**src/rtl/overlay_sched.sv**
```systemverilog
// Overlay mode scheduler: arbitrates host and debounced button mode changes, times the show window.
// Optional SHOW timeout to IDLE is enabled by defining OVERLAY_SCHED_AUTOHIDE_EN.
module overlay_sched #(
    parameter int unsigned MODES    = 8,
    parameter int unsigned DEB_CNT  = 1000000,
    parameter int unsigned COOL_CNT = 1000,
    parameter int unsigned SHOW_CNT = 200000000
) (
    input  logic                     clk_i,
    input  logic                     rst_ni,
    input  logic                     btn_i,
    input  logic                     host_req_i,
    input  logic [$clog2(MODES)-1:0] host_mode_i,
    output logic                     host_ack_o,
    output logic [$clog2(MODES)-1:0] mode_o,
    output logic                     show_o,
    output logic                     busy_o
);
    localparam int unsigned MW = $clog2(MODES);

    typedef enum logic [1:0] {IDLE, COOL, SHOW} state_t;

    state_t        state_q, state_d;
    logic [31:0]   cnt_q, cnt_d;
    logic [MW-1:0] mode_q, mode_d;
    logic [MW-1:0] host_mode_c;
    logic [1:0]    sync_q;
    logic          deb_q, deb_prev_q;
    logic [31:0]   deb_cnt_q;
    logic          btn_pend_q;
    logic          host_take, btn_take, can_accept;
    logic          ack_q, busy_q, show_q;

    if (COOL_CNT == 0 || SHOW_CNT == 0) begin : g_param_check
        $error("overlay_sched: COOL_CNT and SHOW_CNT must be at least 1");
    end

    // Only a non-power-of-two mode count can see out-of-range host requests.
    if ((2 ** MW) > MODES) begin : g_clamp
        assign host_mode_c = (host_mode_i > MW'(MODES - 1)) ? MW'(MODES - 1) : host_mode_i;
    end else begin : g_noclamp
        assign host_mode_c = host_mode_i;
    end

    always_ff @(posedge clk_i or negedge rst_ni) begin
        if (!rst_ni) begin
            sync_q     <= '0;
            deb_q      <= 1'b0;
            deb_prev_q <= 1'b0;
            deb_cnt_q  <= '0;
            btn_pend_q <= 1'b0;
        end else begin
            sync_q     <= {sync_q[0], btn_i};
            deb_prev_q <= deb_q;
            if (sync_q[1] != deb_q) begin
                if (deb_cnt_q == DEB_CNT - 1) begin
                    deb_q     <= sync_q[1];
                    deb_cnt_q <= '0;
                end else begin
                    deb_cnt_q <= deb_cnt_q + 32'd1;
                end
            end else begin
                deb_cnt_q <= '0;
            end
            // A new rising edge wins over a same-cycle service so it is not lost.
            btn_pend_q <= (btn_pend_q & ~btn_take) | (deb_q & ~deb_prev_q);
        end
    end

    always_comb begin
        state_d    = state_q;
        cnt_d      = cnt_q;
        mode_d     = mode_q;
        host_take  = 1'b0;
        btn_take   = 1'b0;
        can_accept = (state_q != COOL);
        if (can_accept && host_req_i) begin
            host_take = 1'b1;
            mode_d    = host_mode_c;
        end else if (can_accept && btn_pend_q) begin
            btn_take = 1'b1;
            mode_d   = (mode_q == MW'(MODES - 1)) ? '0 : mode_q + 1'b1;
        end
        if (host_take || btn_take) begin
            state_d = COOL;
            cnt_d   = '0;
        end else begin
            case (state_q)
                COOL: begin
                    if (cnt_q == COOL_CNT - 1) begin
                        state_d = SHOW;
                        cnt_d   = '0;
                    end else begin
                        cnt_d = cnt_q + 32'd1;
                    end
                end
`ifdef OVERLAY_SCHED_AUTOHIDE_EN
                SHOW: begin
                    if (cnt_q == SHOW_CNT - 1) begin
                        state_d = IDLE;
                        cnt_d   = '0;
                    end else begin
                        cnt_d = cnt_q + 32'd1;
                    end
                end
`endif
                default: ;
            endcase
        end
    end

    always_ff @(posedge clk_i or negedge rst_ni) begin
        if (!rst_ni) begin
            state_q <= SHOW;
            cnt_q   <= '0;
            mode_q  <= '0;
            ack_q   <= 1'b0;
            busy_q  <= 1'b0;
            show_q  <= 1'b1;
        end else begin
            state_q <= state_d;
            cnt_q   <= cnt_d;
            mode_q  <= mode_d;
            ack_q   <= host_take;
            busy_q  <= (state_d == COOL);
            show_q  <= (state_d != IDLE);
        end
    end

    assign host_ack_o = ack_q;
    assign mode_o     = mode_q;
    assign busy_o     = busy_q;
    assign show_o     = show_q;
endmodule

```
**config.mk**
```make
export PLATFORM = ihp-sg13g2
export DESIGN_NAME = overlay_sched
export DESIGN_NICKNAME = d
export VERILOG_FILES = /design/src/rtl/overlay_sched.sv
export SDC_FILE = /design/constraint.sdc
export NUM_CORES = 1
export LEC_CHECK = 0
export BUFFER_PORTS_ARGS = -buffer_cell sg13g2_buf_2
export CAP_MARGIN = 15
export CELL_PAD_IN_SITES_DETAIL_PLACEMENT = 1
export CELL_PAD_IN_SITES_GLOBAL_PLACEMENT = 2
export CORE_MARGIN = 24
export CORE_UTILIZATION = 45
export CTS_CLUSTER_DIAMETER = 150
export CTS_CLUSTER_SIZE = 5
export DETAILED_ROUTE_END_ITERATION = 10
export GPL_ROUTABILITY_DRIVEN = 0
export HOLD_SLACK_MARGIN = 0.03
export PLACE_DENSITY_LB_ADDON = 0.1
export SLEW_MARGIN = 10
export SYNTH_ARGS = -nofsm -noshare
export SYNTH_HDL_FRONTEND = slang
export SYNTH_SLANG_ARGS = --single-unit
```
**constraint.sdc**
```tcl
create_clock -name clk_i -period 2.81 [get_ports clk_i]
set_input_delay 0.1405 -clock clk_i [delete_from_list [all_inputs] [get_ports clk_i]]
set_output_delay 0.1405 -clock clk_i [all_outputs]
set_load 0.1 [all_outputs]
```
Word-level counts from Yosys, hierarchy flattened
Cells that the tools add are included.

operators by class
  add/sub/neg operators = 3
  multipliers = 0
  divide/modulo/power cells = 0
  $lt $le $gt $ge = 0
  eq/ne operators = 7
  shift operators = 0
  mux-type cells = 14
  bitwise operators = 5
  reduce and logical (&&, ||, !) cells = 7

operator list
  operator                 number
  $mux W32                 5
  $add A32 B1 Y32 const B  2
  $eq A32 B10 Y1 const B   1
  $eq A32 B20 Y1 const B   1
  $mux W3                  3
  $mux W2                  3
  $reduce_bool A2 Y1       3
  $eq A2 B1 Y1 const B     2
  $add A3 B1 Y3 const B    1
  $eq A3 B3 Y1 const B     1
  $mux W1                  3
  $and A1 B1 Y1            2
  $logic_and A1 B1 Y1      2
  $ne A2 B1 Y1 const B     1
  $not A1 Y1               2
  $reduce_and A2 Y1        1
  $logic_or A1 B1 Y1       1
  $ne A1 B1 Y1             1
  $or A1 B1 Y1             1

word-level totals
  bits in registers = 77
  latch bits = 0
  RAM bits = 0
  bits in read-only memories = 0
  output and inout bits = 6
  word-level logic and storage cells = 47
  memories = 0

Logic depth before layout (Yosys ltp)
  depth in word-level cells = 7
  gate-level depth with buffers = 8
  gate-level depth less buffers = 5

Worst setup path after synthesis
No wires, ideal clock.

  kind = register -> register
  start = reg cnt_q[5]
  end = reg cnt_q[21]
  arrival time = 1.177 ns
  required time = 2.692 ns
  slack = 1.515 ns
  stages on the path, launching flop included = 8
  buffers on the path = 2
  path through = dfrbpq_1 > nand3_1 > buf_4 > nor4_2 > and3_1 > buf_8 > nand4_1 > mux2_1

between the ends
  word-level cells in the longest chain between the ends = 4
  elaborated cells on any way between the ends = 5

ends and longest elaborated chain
  element                                            RTL line  source
  start: declaration                                 24        logic [31:0] cnt_q, cnt_d;
  start signal: assignment                           122       cnt_q <= cnt_d;
  $add A32 B1 Y32 or $eq A32 B10 Y1 (tied branches)  94, 90
  $mux W32 *                                         90        if (cnt_q == COOL_CNT - 1) begin
  $mux W32 *                                         88        case (state_q)
  $mux W32 *                                         84        if (host_take || btn_take) begin

Mark *: on every way between the ends. The rest lies on a longest branch, timed or not. The select of a mux whose other input is x is not followed.
A chain may end at the register's enable or synchronous reset.

Worst setup path after layout
  start = reg cnt_q[5]
  end = reg cnt_q[25]

Same word-level chain as after synthesis.

==> results.tsv <==
stage	metric	value	unit
critical_path	Worst EP arrival	1.84	ns
clock_tree	clk buf depth	2	
global_routing	vias in the first global route	3675	
place	IO Port Bufs	12	
die	site row count	33	
die	Die Wd	177.8	um
die	die area	31630	sq um
route	Avg WL per Cell	27.92	um
critical_path	CP Capture Type	register	
clock_tree	CTS Hold Bufs	3	
clock_tree	root buffer cell	buf_4	
final_layout	Fillers	1095	
route	router iterations before antenna repair	4	
global_routing	Tot GR Track Use	6.324	%
synth	synthesized instance count	470	
status	violated checks	max-fanout violations	
timing	Least-Margin Pin Slew	0.3514	ns
clock_tree	Skew-Pair Late Insertion Delay	0.33	ns
timing	FMAX	614.1	MHz
place	dpl hpwl	10420	um
clock_tree	H-tree Lvls	4	
hold_path	worst hold path class	input pin to register	
synth	main combinational cell family by area after synthesis	simple AND/OR/NAND/NOR gates	
synth	complex-gate fraction of the synthesized area	8.586	%
critical_path	worst-path fanout max	8	
synth	syn nets	477	
global_routing	largest net degree at the start of global routing	17	
synth	Syn Area/Cell	16.14	sq um
clock_tree	clock sink count	77	
clock_tree	CTS tree	built	
global_routing	grt ovf	0	
critical_path	Worst EP required	3.03	ns
synth	post-synthesis mux area share	1.435	%
timing	endpoints failing setup	0	
flow_run	max_cap viols	0	
route	Routed Antenna Nets	0	
route	vias per cell	6.741	
status	run status	finished with violations	
route	# DRC	0	
global_routing	initial antenna violation count	0	
die	Die Span Y	177.8	um
final_layout	fraction of layout cells with a size suffix above 1	7.273	%
place	dpl cells	472	
die	Initial Util	46.92	%
final_layout	Final nets	501	
power	Final Power	2.397	mW
timing	Rel. slew slack	85.98	%
clock_tree	clock transition at the registers of the reported paths	0.03	ns
timing	worst clock skew	0.002924	ns
route	first-iteration detailed-routing DRC count	157	
synth	post-synthesis sequential area ratio	49.73	%
timing	Hold Slack	0.04976	ns
route	Metal3 WL post-DR	6727	um
global_routing	first-pass GRT wire length	23100	um
timing	Final min period	1.628	ns
route	wire length on Metal2	6875	um
critical_path	startpoint types	register	
synth	post-synthesis cell type count	32	
synth	simple-gate share of the synthesized area	29.37	%
synth	xor/xnor share of the synthesized area	4.592	%
final_layout	Finished Layout Cells	495	
timing	final worst path period share	57.95	%
synth	FF+latch count, synth	77	
clock_tree	CTS resizes	0	
place	cell area after placement	7559	sq um
route	Metal4 routed WL	215	um
route	Vias	3337	
die	Tap Count	0	
final_layout	Final Instance Area	8016	sq um
route	final WL	13820	um
timing	Final TNS setup	0	ns
timing	final hold vios	0	
die	io pins	13	
synth	synth warn	1	
timing	max-fanout violation count	1	
timing	unrepaired setup endpoints after global routing	no	
critical_path	critical path type	register to register	
final_layout	Area Growth Syn to Fin	5.669	%
final_layout	# diodes	0	
clock_tree	Post-CTS Setup Inserts	0	
timing	fin. max-slew vios	0	
die	CORE AREA	16170	sq um
power	Pwr Density	299.1	nW/um^2
power	LEAKAGE	500.4	nW
synth	cell area after synthesis	7586	sq um
clock_tree	CTS buffer count	17	
power	VDD IR max	2.987	mV
-- area by class of cell --
type / count / area (sq um) / share of cell area (%)
Clock buffer: 17 / 391.9 / 4.889
Clock inverter: 3 / 16.33 / 0.2037
Inverter: 24 / 130.6 / 1.630
Multi-Input combinational cell: 330 / 3337 / 41.63
Sequential cell: 77 / 3772 / 47.06
Timing Repair Buffer: 44 / 368.3 / 4.595
-- power by group --
group	switching (mW)	internal, mW
Combinational	0.0589	0.0374
Sequential	0.0467	1.53
Clock	0.291	0.432
Total	0.396	2.00
-- state kept, by name (all words and copies together) (netlist names) --
name        count
btn_pend_q      1
busy_o          1
cnt_q          32
deb_cnt_q      32
deb_prev_q      1
deb_q           1
host_ack_o      1
mode_o          3
show_o          1
state_q         2
sync_q          2
-- path summary, 6_finish.rpt --
kind                                start   endpoint  slack (ns)  cells after the start
min in group asynchronous          rst_ni  cnt_q[17]        0.39                      2
hold / removal             host_mode_i[0]  mode_o[0]        0.05                      3
setup / recovery                 cnt_q[5]  cnt_q[25]        1.18                      5
hold reg to reg                 sync_q[0]  sync_q[1]        0.20                      0
max in group asynchronous          rst_ni  sync_q[0]        1.63                      5
setup reg to reg                 cnt_q[5]  cnt_q[25]        1.18                      5
-- per-layer routing --
layer,up-vias,part of all wire (%),track usage [%]
Metal1,1757,-,-
Metal2,1544,50,14.79
Metal3,36,49,10.79
Metal4,0,1.6,0.1149
Metal5,-,0,0
-- cell families (layout without fill, tap and decap cells) --
group           count (synthesis)  in the layout
buf+inv                        63             88
xor+xnor                       24             24
flops                          77             77
simple gates                  232            232
compound gates                 68             68
mux                             6              6
-- synth_stat cells --
library cell   n  area, sq um
nand2b_1       1        9.072
and2_1        12        108.9
or3_1          5        63.50
nand3_1       40        362.9
nor2_2         1        10.89
nor4_2         4        87.09
buf_1         27        196.0
mux2_1         6        108.9
a21o_1         9        114.3
nand2_1       31        225.0
nand3b_1       5        63.50
nor3_1        15        136.1
nand4_1       30        326.6
nor2b_1        3        27.22
and3_1         7        88.91
a22oi_1        1        10.85
nor4_1        15        163.3
nor2_1        47        341.1
nor3_2         1        16.33
or2_1          3        27.22
a21oi_1       20        181.4
nand2_2        1        10.89
or4_1          6        87.09
dfrbpq_1      77         3772
buf_2          6        54.43
buf_8          1        23.59
and4_1         5        72.58
xnor2_1       10        145.2
inv_1         24        130.6
o21ai_1       38        344.7
buf_4          5        72.58
xor2_1        14        203.2
-- metrics by stage --
step	util [%]	setup slack, ns
finish	49.58	1.182
global route	49.58	1.014
CTS	49.58	1.187
floorplan	-	1.515
global placement	46.76	1.272
detailed placement	46.76	1.196
-- worst max-delay path, cell delays in order (launching register included) --
cell	delay, ns
dfrbpq_1	0.23
nand3_1	0.23
nor4_2	0.37
nand3_1	0.33
nor3_1	0.17
mux2_1	0.19
-- placed cells by master, fill, tap and decap left out, types with 4 or more instances in the layout --
master | netlist | layout
dfrbpq_1 | 77 | 77
nor2_1 | 47 | 47
nand3_1 | 40 | 40
o21ai_1 | 38 | 38
nand2_1 | 31 | 31
nand4_1 | 30 | 30
buf_1 | 27 | 29
inv_1 | 24 | 27
a21oi_1 | 20 | 20
buf_8 | 1 | 16
nor4_1 | 15 | 15
nor3_1 | 15 | 15
xor2_1 | 14 | 14
and2_1 | 12 | 12
buf_2 | 6 | 12
xnor2_1 | 10 | 10
a21o_1 | 9 | 9
and3_1 | 7 | 7
or4_1 | 6 | 6
mux2_1 | 6 | 6
and4_1 | 5 | 5
or3_1 | 5 | 5
nand3b_1 | 5 | 5
nor4_2 | 4 | 4
No activity file was read; power rests on OpenSTA's default activity.
